==> config.mk <==
export PLATFORM = asap7
export DESIGN_NAME = xnor_cmp_arbiter
export DESIGN_NICKNAME = d
export VERILOG_FILES = /design/src/rtl/xnor_arb_pkg.sv /design/src/rtl/xnorgate.sv /design/src/rtl/xnor_cmp_arbiter.sv
export SDC_FILE = /design/constraint.sdc
export NUM_CORES = 1
export LEC_CHECK = 0
export BUFFER_PORTS_ARGS = -buffer_cell BUFx2_ASAP7_75t_R
export CORE_AREA = 1.5 1.5 9.8 10
export CORNER = BC
export CTS_BUF_LIST = BUFx16f_ASAP7_75t_R
export CTS_CLUSTER_SIZE = 10
export DETAILED_ROUTE_END_ITERATION = 7
export DIE_AREA = 0 0 11.3 11.5
export PLACE_DENSITY = 0.84
export SLEW_MARGIN = 20
export SYNTH_ARGS = -nofsm -noshare
export SYNTH_HDL_FRONTEND = slang
export SYNTH_HIERARCHICAL = 1
export SYNTH_MINIMUM_KEEP_SIZE = 0
export SYNTH_SLANG_ARGS = --single-unit
==> constraint.sdc <==
# times in ps, capacitances in fF
create_clock -name clk -period 290 [get_ports clk]
set_input_delay 29 -clock clk [delete_from_list [all_inputs] [get_ports clk]]
set_output_delay 29 -clock clk [all_outputs]
set_load 10 [all_outputs]
==> src/rtl/xnor_arb_pkg.sv <==
// Shared types and constants for the round-robin XNOR/equality arbiter.
// The XNOR_ARB_STATS_EN macro (used by the top) enables the mismatch counter.
package xnor_arb_pkg;

  typedef enum logic [1:0] {
    IDLE  = 2'd0,
    SHIFT = 2'd1,
    DONE  = 2'd2
  } state_t;

  localparam int                   ERR_CNT_W   = 8;
  localparam logic [ERR_CNT_W-1:0] ERR_CNT_MAX = 8'hFF;

  localparam int DEF_NREQ  = 4;
  localparam int DEF_WIDTH = 8;

endpackage

==> src/rtl/xnorgate.sv <==
// Single-bit XNOR gate; the one shared datapath element time-multiplexed by the arbiter.
module xnorgate (
  input  logic a,
  input  logic b,
  output logic y
);

  assign y = ~(a ^ b);

endmodule

==> src/rtl/xnor_cmp_arbiter.sv <==
// Round-robin arbiter streaming one requester's operands LSB-first through a shared xnorgate.
// Define XNOR_ARB_STATS_EN to build the saturating mismatch counter behind err_cnt.
module xnor_cmp_arbiter
  import xnor_arb_pkg::*;
#(
  parameter int NREQ  = DEF_NREQ,
  parameter int WIDTH = DEF_WIDTH
) (
  input  logic                  clk,
  input  logic                  rst_n,
  input  logic [NREQ-1:0]       req,
  input  logic [NREQ*WIDTH-1:0] a_bus,
  input  logic [NREQ*WIDTH-1:0] b_bus,
  output logic [NREQ-1:0]       gnt,
  output logic                  busy,
  output logic                  done,
  output logic [WIDTH-1:0]      xnor_out,
  output logic                  eq,
  output logic [ERR_CNT_W-1:0]  err_cnt
);

  localparam int              KW       = $clog2(WIDTH) + 1;
  localparam int              PW       = $clog2(NREQ);
  localparam logic [KW-1:0]   K_LAST   = KW'(WIDTH - 1);
  localparam logic [PW-1:0]   PTR_LAST = PW'(NREQ - 1);

  state_t            state_q, state_d;
  logic [PW-1:0]     ptr_q, idx_q, idx_d;
  logic [KW-1:0]     k_q;
  logic [NREQ-1:0]   gnt_d;
  logic [WIDTH-1:0]  a_q, b_q, acc_q, acc_next, a_sel, b_sel;
  logic              gate_y;
  logic              last_bit;
  int                pick;

  // First set request at or above ptr, wrapping; closest distance wins.
  function automatic int rr_pick(input logic [NREQ-1:0] r, input logic [PW-1:0] ptr);
    int best_d;
    int d;
    rr_pick = 0;
    best_d  = NREQ;
    for (int i = 0; i < NREQ; i++) begin
      d = (i + NREQ - int'(ptr)) % NREQ;
      if (r[i] && d < best_d) begin
        best_d  = d;
        rr_pick = i;
      end
    end
  endfunction

  always_comb begin
    pick  = rr_pick(req, ptr_q);
    gnt_d = '0;
    idx_d = '0;
    a_sel = '0;
    b_sel = '0;
    for (int i = 0; i < NREQ; i++) begin
      if (i == pick) begin
        gnt_d[i] = 1'b1;
        idx_d    = PW'(i);
        a_sel    = a_bus[i*WIDTH +: WIDTH];
        b_sel    = b_bus[i*WIDTH +: WIDTH];
      end
    end
  end

  xnorgate u_gate (
    .a (a_q[0]),
    .b (b_q[0]),
    .y (gate_y)
  );

  // Result bits enter at the MSB so bit 0 lands at the LSB after WIDTH shifts.
  assign acc_next = (acc_q >> 1) | (WIDTH'(gate_y) << (WIDTH - 1));
  assign last_bit = (state_q == SHIFT) && (k_q == K_LAST);
  assign done     = (state_q == DONE);

  always_comb begin
    // NOTE: default first so every path assigns state_d and no latch is inferred.
    state_d = state_q;
    case (state_q)
      IDLE:    if (|req) state_d = SHIFT;
      SHIFT:   if (k_q == K_LAST) state_d = DONE;
      DONE:    state_d = IDLE;
      default: state_d = IDLE;
    endcase
  end

  always_ff @(posedge clk) begin
    // NOTE: non-blocking assignments so all flops update from pre-edge values.
    if (!rst_n) state_q <= IDLE;
    else        state_q <= state_d;
  end

  always_ff @(posedge clk) begin
    if (!rst_n) begin
      gnt      <= '0;
      busy     <= 1'b0;
      xnor_out <= '0;
      eq       <= 1'b0;
      ptr_q    <= '0;
      idx_q    <= '0;
      k_q      <= '0;
    end else begin
      case (state_q)
        IDLE: begin
          if (|req) begin
            gnt   <= gnt_d;
            busy  <= 1'b1;
            idx_q <= idx_d;
            k_q   <= '0;
          end
        end
        SHIFT: begin
          k_q <= k_q + 1'b1;
          if (last_bit) begin
            xnor_out <= acc_next;
            eq       <= &acc_next;
          end
        end
        DONE: begin
          gnt   <= '0;
          busy  <= 1'b0;
          ptr_q <= (idx_q == PTR_LAST) ? '0 : idx_q + 1'b1;
        end
        default: ;
      endcase
    end
  end

  // NOTE: operand/accumulator registers carry no reset; they are always loaded before use.
  always_ff @(posedge clk) begin
    if (state_q == IDLE) begin
      a_q <= a_sel;
      b_q <= b_sel;
    end else if (state_q == SHIFT) begin
      a_q   <= a_q >> 1;
      b_q   <= b_q >> 1;
      acc_q <= acc_next;
    end
  end

`ifdef XNOR_ARB_STATS_EN
  logic [ERR_CNT_W-1:0] err_q;

  always_ff @(posedge clk) begin
    if (!rst_n) begin
      err_q <= '0;
    end else if (last_bit && !(&acc_next) && err_q != ERR_CNT_MAX) begin
      err_q <= err_q + 1'b1;
    end
  end

  assign err_cnt = err_q;
`else
  assign err_cnt = '0;
`endif

endmodule

==> results of run 1 <==
-- worst max-delay path: cells and delay by family, from the launching register on --
kind	cells	cell delay [ps]
buffers and inverters	3	73
DFF	1	60
and+or+nand+nor	1	23
-- per-stage QoR --
| stage | area [um2] | setup WS [ps] |
|---|---|---|
| after floorplan | 37.2 | 97.6 |
| after global placement | 42.3 | 76.0 |
| after detailed placement | 42.3 | 75.4 |
| after CTS | 44.6 | 69.6 |
| after global routing | 44.6 | 60.9 |
| final | 44.6 | 69.1 |
-- cells in the mapped netlist (2+ instances only) --
cell type / instances / area [um2]
AOI22x1: 12 / 1.75
BUFx2: 19 / 1.39
INVx1: 38 / 1.66
AO32x1: 2 / 0.233
OA21x2: 27 / 2.76
AO222x2: 16 / 2.80
NOR2x1: 6 / 0.525
AO21x1: 31 / 2.71
BUFx4f: 3 / 0.350
NAND2x1: 14 / 1.22
AO221x1: 2 / 0.292
AND2x2: 9 / 0.787
AND3x1: 5 / 0.437
BUFx3: 2 / 0.175
BUFx6f: 6 / 0.875
AOI21x1: 5 / 0.583
DFFHQNx1: 47 / 13.7
OA211x2: 18 / 2.10
OAI21x1: 2 / 0.233
OR3x1: 8 / 0.700
-- cell type report --
cell class | instances | area, um2
clock buffer | 7 | 2.25
clock inverter | 1 | 0.0583
fill | 377 | 24.6
inverter | 39 | 1.76
multi-input combinational | 166 | 18.3
sequential | 47 | 13.7
tap | 62 | 1.81
tie | 8 | 0.350
timing repair buffer | 86 | 6.30
-- path summary, 6_finish.rpt --
check        cells past startpoint               startpoint          endpoint  slack, ps
max                              4  state_q[1]$_SDFFE_PN0P_              done         69
max reg2reg                      5    ptr_q[1]$_SDFFE_PN0P_  b_q[2]$_DFFE_PP_         78
min reg2reg                      2         a_q[1]$_DFFE_PP_  a_q[0]$_DFFE_PP_         49
min                              3                b_bus[21]  b_q[5]$_DFFE_PP_         25
-- cell families (layout without fill, tap and decap cells) --
family	after synthesis	after routing	synth area share [%]
compound gates	118	118	37.7
xor+xnor	2	2	0.909
buf+inv	70	133	13.0
flops	47	47	37.1
other cells	1	8	0.119
simple gates	46	46	11.1
-- placed cells by master (no fill, tap or decap), drive strengths merged, types with 5 or more instances in the layout --
cell type  instances
INV               40
AO222             16
AOI22             12
NAND2             14
DFFHQN            47
AND2               9
TIELO              8
OR3                8
BUF               93
AOI21              5
AO21              31
NOR2               6
OA21              27
OA211             18
AND3               5
-- state kept, by name, indices dropped and copies added (netlist names) --
signal,count
a_q,8
acc_q,7
b_q,8
busy,1
eq,1
gnt,4
idx_q,2
k_q,4
ptr_q,2
state_q,2
xnor_out,8
-- routing by layer --
| layer | part of all wire [%] | routed length (um) | vias up |
|---|---|---|---|
| M7 | 0 | 0 | - |
| M6 | 0 | 0 | 0 |
| M5 | 8.8 | 65 | 0 |
| M4 | 13 | 94 | 51 |
| M3 | 43 | 318 | 179 |
| M2 | 35 | 263 | 1426 |
| M1 | - | - | 1135 |
-- power by group --
group	leakage [uW]	internal (uW)	total, uW	switching, uW
sequential	0.00735	286	307	20.5
combinational	0.0172	79.9	151	71.4
clock	0.00232	220	320	100
total	0.0268	586	778	192
==> run_results.csv, run 1 <==
group,metric,value,unit
sta,tightest_slew,106,ps
global_route,grt_util_m2,14.1,%
hold_path,hold_path.class,"input port to flip-flop",
global_route,grt_pass1_vias,2752,
yosys,synthFlopType,"DFFHQNx1",
route,drt_wl_total,741,um
clock_network,ctsHoldBuffers,0,
clock_network,clk_latency,33,ps
layout,drive_above_1_share,47.5,%
die,die_w,11.3,um
sta,relSlewSlack,67.0,%
yosys,async_flop_share,0,%
global_route,grt-busiest-layer,"M2",
die,start_util,53.4,%
route,dr.pass1.iters,4,
clock_network,cts_resized,0,
clock_network,clk_pin_slew_worst_paths,11,ps
yosys,synth.avg_cell_area,0.130,um2
clock_network,root_buffer,"BUFx16f",
yosys,ys_seq_elements,47,
worst_setup_path,path_cells,"INVx1, NAND2x1, INVx1, BUFx2",
worst_setup_path,crit_arrival,192,ps
sta,clock_skew,2.76,ps
placed_design,dp_hpwl,592,um
clock_network,cts_buffers,5,
worst_setup_path,end_kind,"primary output",
sta,timing.hold.ws,24.5,ps
die,fp.dieH,11.5,um
die,ios,93,
global_route,overflow,0,
layout,area_delta_synth_final,20.8,%
layout,utilization,64.5,%
worst_setup_path,slowest_stage,"DFFHQNx1",
placed_design,io_buffers,84,
yosys,synthesis.area,36.9,um2
worst_setup_path,worst_path_largest_cell_delay,60,ps
global_route,grt_pass1_wl,1210,um
route,via_per_inst,6.71,
die,fp-row-count,31,
worst_setup_path,cp-start-kind,"flip-flop",
layout,fin_nets,423,
placed_design,place.gp.congestion,0.514,
clock_network,cts_tree,"built",
power,leakagePower,0.0268,uW
route,drt_iter0_drc,65,
global_route,grt_usage,7.05,%
sta,fin_crit,221,ps
route,drc,0,
power,ir_worst_vdd,6050,uV
placed_design,place_inst,408,
worst_setup_path,cp.required,261,ps
clock_network,cts_setup_buffers,0,
sta,hold_viol_final,0,
flow_run,cap_violations,0,
global_route,grtUsagem3,12.9,%
layout,final_cells,416,
yosys,ys_types,32,
worst_setup_path,worstPathMaxFanout,11,
route,ant_nets,0,
power,cellPowerDensity,17500,nW/um2
route,routedWlPerCell,1.78,um
sta,fmaxAchievable,4530,MHz
run_status,status,"complete, no violations",
sta,setup_viol,0,
yosys,netlist_instances,284,
die,die_area,130,um2
sta,fin_tns_setup,0,ps
die,design.core.area,69.2,um2
yosys,yosys_warnings,33,
worst_setup_path,path_class,"flip-flop to primary output",
power,power,778,uW
sta,rsz0062_at_grt,"no",
global_route,grt_max_degree,25,
sta,period_share,76.2,%
sta,drv_slew,0,
clock_network,clk_path_buf_depth,2,
clock_network,htreeDepth,2,
route,vias,2791,
yosys,yosysSeqAreaShare,37.1,%
layout,diodes,0,
clock_network,clock_sinks,47,
worst_setup_path,cpMostUsedCell,"INVx1",
global_route,grtUsagem4,4.05,%
Note: power is estimated with default switching activity, not from simulation.
==> inputs of run 2 (changes only) <==
--- a/config.mk
+++ b/config.mk
@@ -6,13 +6,13 @@
 export NUM_CORES = 1
 export LEC_CHECK = 0
 export BUFFER_PORTS_ARGS = -buffer_cell BUFx2_ASAP7_75t_R
-export CORE_AREA = 1.5 1.5 9.8 10
+export CORE_AREA = 1.5 1.5 10.1 10.3
 export CORNER = BC
 export CTS_BUF_LIST = BUFx16f_ASAP7_75t_R
 export CTS_CLUSTER_SIZE = 10
 export DETAILED_ROUTE_END_ITERATION = 7
-export DIE_AREA = 0 0 11.3 11.5
-export PLACE_DENSITY = 0.84
+export DIE_AREA = 0 0 11.6 11.8
+export PLACE_DENSITY = 0.8
 export SLEW_MARGIN = 20
 export SYNTH_ARGS = -nofsm -noshare
 export SYNTH_HDL_FRONTEND = slang
==> constraint.sdc (replaced) <==
# times in ps, capacitances in fF
create_clock -name clk -period 214 [get_ports clk]
set_input_delay 21.4 -clock clk [delete_from_list [all_inputs] [get_ports clk]]
set_output_delay 21.4 -clock clk [all_outputs]
set_load 10 [all_outputs]
==> run 2 against run 1 <==
Effect of this change:
- power rose by 31%
- die area rose by 5.3%
- combinational power rose by 38%
- clock skew fell by 0.23 ps
- cell area rose by 0.75%
- critical path type unchanged
==> run_results.csv, run 2 (synthesis gave the netlist of run 1 again) <==
group,metric,value,unit
run_status,status,"complete, no violations",
die,die_area,137,um2
route,drt_iter0_drc,108,
route,drt_wl_total,779,um
worst_setup_path,cp.required,193,ps
flow_run,cap_violations,0,
die,fp.dieH,11.8,um
die,die_w,11.6,um
clock_network,cts_buffers,5,
worst_setup_path,r2r_setup_slack,15,ps
clock_network,root_buffer,"BUFx16f",
clock_network,htreeDepth,2,
clock_network,cts_tree,"built",
layout,reg_top3,"a_q (8), b_q (8), xnor_out (8)",
clock_network,cts_setup_buffers,0,
layout,most-common-layout-cells,"84 x BUFx2, 47 x DFFHQNx1, 37 x INVx1",
sta,setup_viol,0,
clock_network,clk_latency,32,ps
route,ant_nets,0,
worst_setup_path,end_kind,"primary output",
layout,drive_above_1_share,48.5,%
worst_setup_path,startpoint,"state_q[1]$_SDFFE_PN0P_",
placed_design,place.gp.congestion,0.527,
sta,relSlewSlack,74.5,%
die,ios,93,
global_route,grt_max_degree,25,
worst_setup_path,path_class,"flip-flop to primary output",
layout,layout_commonest_cell,"BUFx2",
clock_network,clock_sinks,47,
route,dr.pass1.iters,4,
sta,drv_slew,0,
global_route,overflow,0,
hold_path,hold_start,"a_bus[21]",
route,drc,0,
sta,rsz0062_at_grt,"no",
global_route,grt_usage,6.88,%
hold_path,hold_path.class,"input port to flip-flop",
worst_setup_path,crit_arrival,180,ps
clock_network,clk_pin_slew_worst_paths,10,ps
die,fp-row-count,32,
worst_setup_path,worstReg2RegStart,"ptr_q[0]$_SDFFE_PN0P_",
power,cellPowerDensity,22800,nW/um2
placed_design,io_buffers,84,
sta,tightest_slew,81.5,ps
sta,clock_skew,2.52,ps
layout,fillers,418,
die,start_util,49.7,%
layout,diodes,0,
worst_setup_path,worstPathMaxFanout,10,
global_route,grt_pass1_wl,1250,um
sta,fin_tns_setup,0,ps
power,ir_worst_vdd,6550,uV
power,leakagePower,0.0272,uW
placed_design,dp_hpwl,615,um
layout,utilization,60.5,%
clock_network,clk_path_buf_depth,2,
die,design.core.area,74.2,um2
worst_setup_path,cp-start-kind,"flip-flop",
sta,period_share,94.0,%
route,vias,2856,
sta,fin_crit,201,ps
layout,fin_nets,428,
layout,area_delta_synth_final,21.7,%
global_route,grt_pass1_vias,2824,
route,routedWlPerCell,1.84,um
route,via_per_inst,6.75,
sta,fmaxAchievable,4970,MHz
sta,hold_viol_final,0,
-- run 2: changes by cell type in the layout (fill, tap and decap cells not counted) --
cell | previous run | this run
BUFx3 | 2 | 6
BUFx16f | 7 | 6
INVx1 | 38 | 37
INVx3 | 0 | 2
BUFx6f | 0 | 1
-- run 2: final timing paths --
kind / to / cells after the start
max: done / 4
max reg2reg: b_q[3]$_DFFE_PP_ / 6
min reg2reg: b_q[0]$_DFFE_PP_ / 2
min: a_q[5]$_DFFE_PP_ / 3
-- run 2: routing by layer --
layer	up-vias	track usage, %	routed length (um)
M1	1147	-	-
M2	1477	14.3	287
M3	177	12.7	331
M4	55	3.21	86
M5	0	3.70	73
M6	0	0	0
M7	-	0	0
-- run 2: what timing repair did --
item / in CTS / in global routing
setup endpoints to repair: 1 / 0
hold buffers: 0 / 0
endpoints found under the hold margin: 0 / 0
gates resized for setup: 1 / 0
-- run 2: per-stage QoR --
step | setup slack, ps | hold WS (ps) | area (um2) | power, uW | cells
final | 12.8 | 17.4 | 44.9 | 1020 | 423
after global placement | 21.1 | 47.3 | 42.8 | 629 | 415
after CTS | 13.4 | 17.6 | 44.9 | 1020 | 423
after floorplan | 21.6 | 35.3 | 37.2 | 597 | 291
after global routing | 5.09 | 18.1 | 44.9 | 1040 | 423
after detailed placement | 18.8 | 48.1 | 42.8 | 631 | 415
-- run 2: area by class of cell --
cell class / count / area, um2 / area share, %
tie: 8 / 0.350 / 0.779
tap: 64 / 1.87 / 4.16
sequential: 47 / 13.7 / 30.5
clock inverter: 2 / 0.146 / 0.325
inverter: 39 / 1.78 / 3.96
multi-input combinational: 166 / 18.3 / 40.8
clock buffer: 6 / 1.92 / 4.29
timing repair buffer: 91 / 6.79 / 15.1
-- run 2: critical path: stages (launching register included) --
cell and delay (ps):
DFFHQNx1 64, INVx2 27, NAND2x1 19, INVx1 7, BUFx2 25
-- run 2: power breakdown --
part           switching, uW  total, uW  internal [uW]
clock                    139        398            259
sequential              27.7        415            388
combinational           98.2        208            110
total                    264       1020            757
==> inputs of run 3 (changes only) <==
--- a/config.mk
+++ b/config.mk
@@ -5,14 +5,15 @@
 export SDC_FILE = /design/constraint.sdc
 export NUM_CORES = 1
 export LEC_CHECK = 0
+export ABC_AREA = 1
 export BUFFER_PORTS_ARGS = -buffer_cell BUFx2_ASAP7_75t_R
-export CORE_AREA = 1.5 1.5 10.1 10.3
+export CORE_AREA = 1.5 1.5 11.2 11.4
 export CORNER = BC
 export CTS_BUF_LIST = BUFx16f_ASAP7_75t_R
 export CTS_CLUSTER_SIZE = 10
 export DETAILED_ROUTE_END_ITERATION = 7
-export DIE_AREA = 0 0 11.6 11.8
-export PLACE_DENSITY = 0.8
+export DIE_AREA = 0 0 12.7 12.9
+export PLACE_DENSITY = 0.81
 export SLEW_MARGIN = 20
 export SYNTH_ARGS = -nofsm -noshare
 export SYNTH_HDL_FRONTEND = slang
==> run 3 against run 2 <==
Effect of this change:
- worst setup slack lost 12 ps
- count of clock-buffer cells in the layout shrank 1
- sequential cell count is the same
- register-to-register slack lost 13 ps
- critical path depth grew 8
- cell area grew 37%
- die area grew 20%
- critical endpoint is now b_q[6]$_DFFE_PP_
- largest cell class unchanged
==> run_results.csv, run 3 <==
group,metric,value,unit
layout,area_delta_synth_final,22.8,%
yosys,yosysSeqAreaShare,27.3,%
yosys,ys_types,33,
yosys,ys_top_cells_by_count,"100 x INVx1, 49 x NOR3x1, 47 x DFFHQNx1, 39 x NOR2x1, 35 x NAND2x1",
hold_path,hold_path.class,"input port to flip-flop",
global_route,grt_pass1_wl,1550,um
yosys,synthesis.area,50.2,um2
die,die_w,12.7,um
power,ir_worst_vdd,6490,uV
sta,relSlewSlack,73.2,%
route,top_layer,"M5",
yosys,synth.most_common_cell,"INVx1",
clock_network,cts_buffers,5,
worst_setup_path,cp-start-kind,"flip-flop",
layout,fin_nets,597,
layout,reg_top3,"a_q (8), b_q (8), xnor_out (8)",
route,wl_m4,118,um
worst_setup_path,end_kind,"flip-flop",
power,cellPowerDensity,16700,nW/um2
yosys,ys_seq_elements,47,
power,pwr-share-clk,32.6,%
clock_network,htreeDepth,2,
worst_setup_path,cp.required,235,ps
global_route,grt_usage,7.00,%
clock_network,ctsHoldBuffers,0,
yosys,synth_top_cell_area_share,27.3,%
die,ios,93,
power,p_int,717,uW
sta,fin_tns_setup,0,ps
placed_design,dp_hpwl,787,um
sta,setup_viol,0,
sta,rsz0062_at_grt,"yes",
clock_network,root_buffer,"BUFx16f",
route,drt_iter0_drc,60,
sta,fmaxAchievable,4700,MHz
layout,finalInstanceArea,61.6,um2
run_status,status,"complete, no violations",
power,p_sw,314,uW
die,design.core.area,94.0,um2
layout,layout_commonest_cell,"INVx1",
global_route,overflow,0,
yosys,synth.avg_cell_area,0.117,um2
placed_design,io_buffers,84,
route,vias,3471,
route,drt-m2-wl,346,um
route,ant_nets,0,
yosys,netlist_instances,428,
route,dr.pass1.iters,2,
global_route,grt_pass1_vias,3471,
power,leakagePower,0.0382,uW
route,routedWlPerCell,1.59,um
die,start_util,53.4,%
global_route,grt_max_degree,32,
sta,hold_viol_final,0,
worst_setup_path,path_class,"flip-flop to flip-flop",
route,wl_m3,446,um
layout,diodes,0,
yosys,synth_largest_area_cell,"DFFHQNx1",
power,switching_share,30.4,%
route,via_per_inst,5.80,
layout,most-common-layout-cells,"101 x INVx1, 84 x BUFx2, 48 x NOR3x1",
placed_design,dpl_cell_area,58.7,um2
clock_network,clk_latency,32,ps
clock_network,clock_sinks,47,
yosys,async_flop_share,0,%
placed_design,place.gp.congestion,0.522,
yosys,ys_top_cells_by_area,"DFFHQNx1 27%, NOR3x1 16%, INVx1 8.7%",
flow_run,cap_violations,0,
sta,drv_slew,0,
sta,tightest_slew,85.9,ps
clock_network,clk_pin_slew_worst_paths,9,ps
worst_setup_path,worstPathMaxFanout,8,
clock_network,cts_tree,"built",
die,fp.dieH,12.9,um
power,pwr-share-seq,40.2,%
sta,fin_crit,213,ps
sta,clock_skew,1.91,ps
worst_setup_path,crit_arrival,234,ps
yosys,synthFlopType,"DFFHQNx1",
route,drc,0,
die,fp-row-count,36,
sta,period_share,99.4,%
die,die_area,164,um2
layout,drive_above_1_share,34.0,%
route,drt_wl_total,949,um
yosys,yosys_warnings,33,
clock_network,clk_path_buf_depth,2,
power,p_comb_share,27.2,%
==> run 3: power groups by stage <==
stage | Combinational, uW | Clock (uW) | Sequential, uW
floorplan | 230 | 0 | 420
global placement | 270 | 0 | 421
detailed placement | 274 | 0 | 422
CTS | 275 | 337 | 415
global route | 294 | 349 | 415
finish | 281 | 336 | 414
==> run 3: worst paths after layout <==
path / to / start / slack [ps] / cells past startpoint
setup / recovery: b_q[6]$_DFFE_PP_ / ptr_q[1]$_SDFFE_PN0P_ / 1 / 12
setup reg to reg: b_q[6]$_DFFE_PP_ / ptr_q[1]$_SDFFE_PN0P_ / 1 / 12
hold reg to reg: xnor_out[0]$_SDFFE_PN0P_ / xnor_out[0]$_SDFFE_PN0P_ / 37 / 1
hold / removal: b_q[7]$_SDFFCE_PN0P_ / b_bus[23] / 19 / 5
==> run 3: metrics by stage <==
stage | std cells | hold slack (ps) | power, uW | utilization (%) | worst slack (ps)
6_report | 598 | 19.0 | 1030 | 65.5 | 1.18
5_1_grt | 598 | 20.5 | 1060 | 65.5 | -5.46
4_1_cts | 590 | 20.0 | 1030 | 64.2 | 1.28
3_5_place_dp | 584 | 36.9 | 695 | 62.4 | -0.144
3_3_place_gp | 584 | 36.3 | 692 | 62.4 | 3.38
2_1_floorplan | 435 | 29.4 | 649 | - | -20.0
==> run 3: cell type report <==
cell class	instances	area, um2
clock inverters	1	0.0437
inverters	105	4.71
multi-input cells	247	29.6
clock buffers	5	1.60
fillers	479	32.4
tie cells	8	0.350
repair buffers	113	9.48
flip-flops and latches	47	13.7
well taps	72	2.10
==> run 3: cells by family after synthesis <==
family,share of synthesized area (%)
other,0.0872
flip-flops,27.3
AND/OR/NAND/NOR,39.7
XOR/XNOR,0.669
AO/OA/AOI/OAI,17.8
buffers and inverters,14.4
==> run 3: routing by layer <==
metal	GRT usage [%]	vias to the layer above
M2	14.6	1767
M1	-	1497
M6	0	0
M4	4.57	41
M3	13.0	166
M7	0	-
M5	2.15	0
==> run 3: timing repair <==
item	in CTS	in global routing
resized for setup	0	13
endpoints found under the setup margin	0	16
setup buffers	0	5
==> run 3: worst max-delay path, stage by stage (launching register included) <==
cell	delay (ps)
DFFHQNx2	45
BUFx6f	17
NOR2x2	10
AOI21x1	13
BUFx3	18
NOR2x2	9
INVx3	6
AOI21x1	18
BUFx6f	22
NAND2x2	7
NAND2x1	9
OAI21x1	9
NAND2x1	13
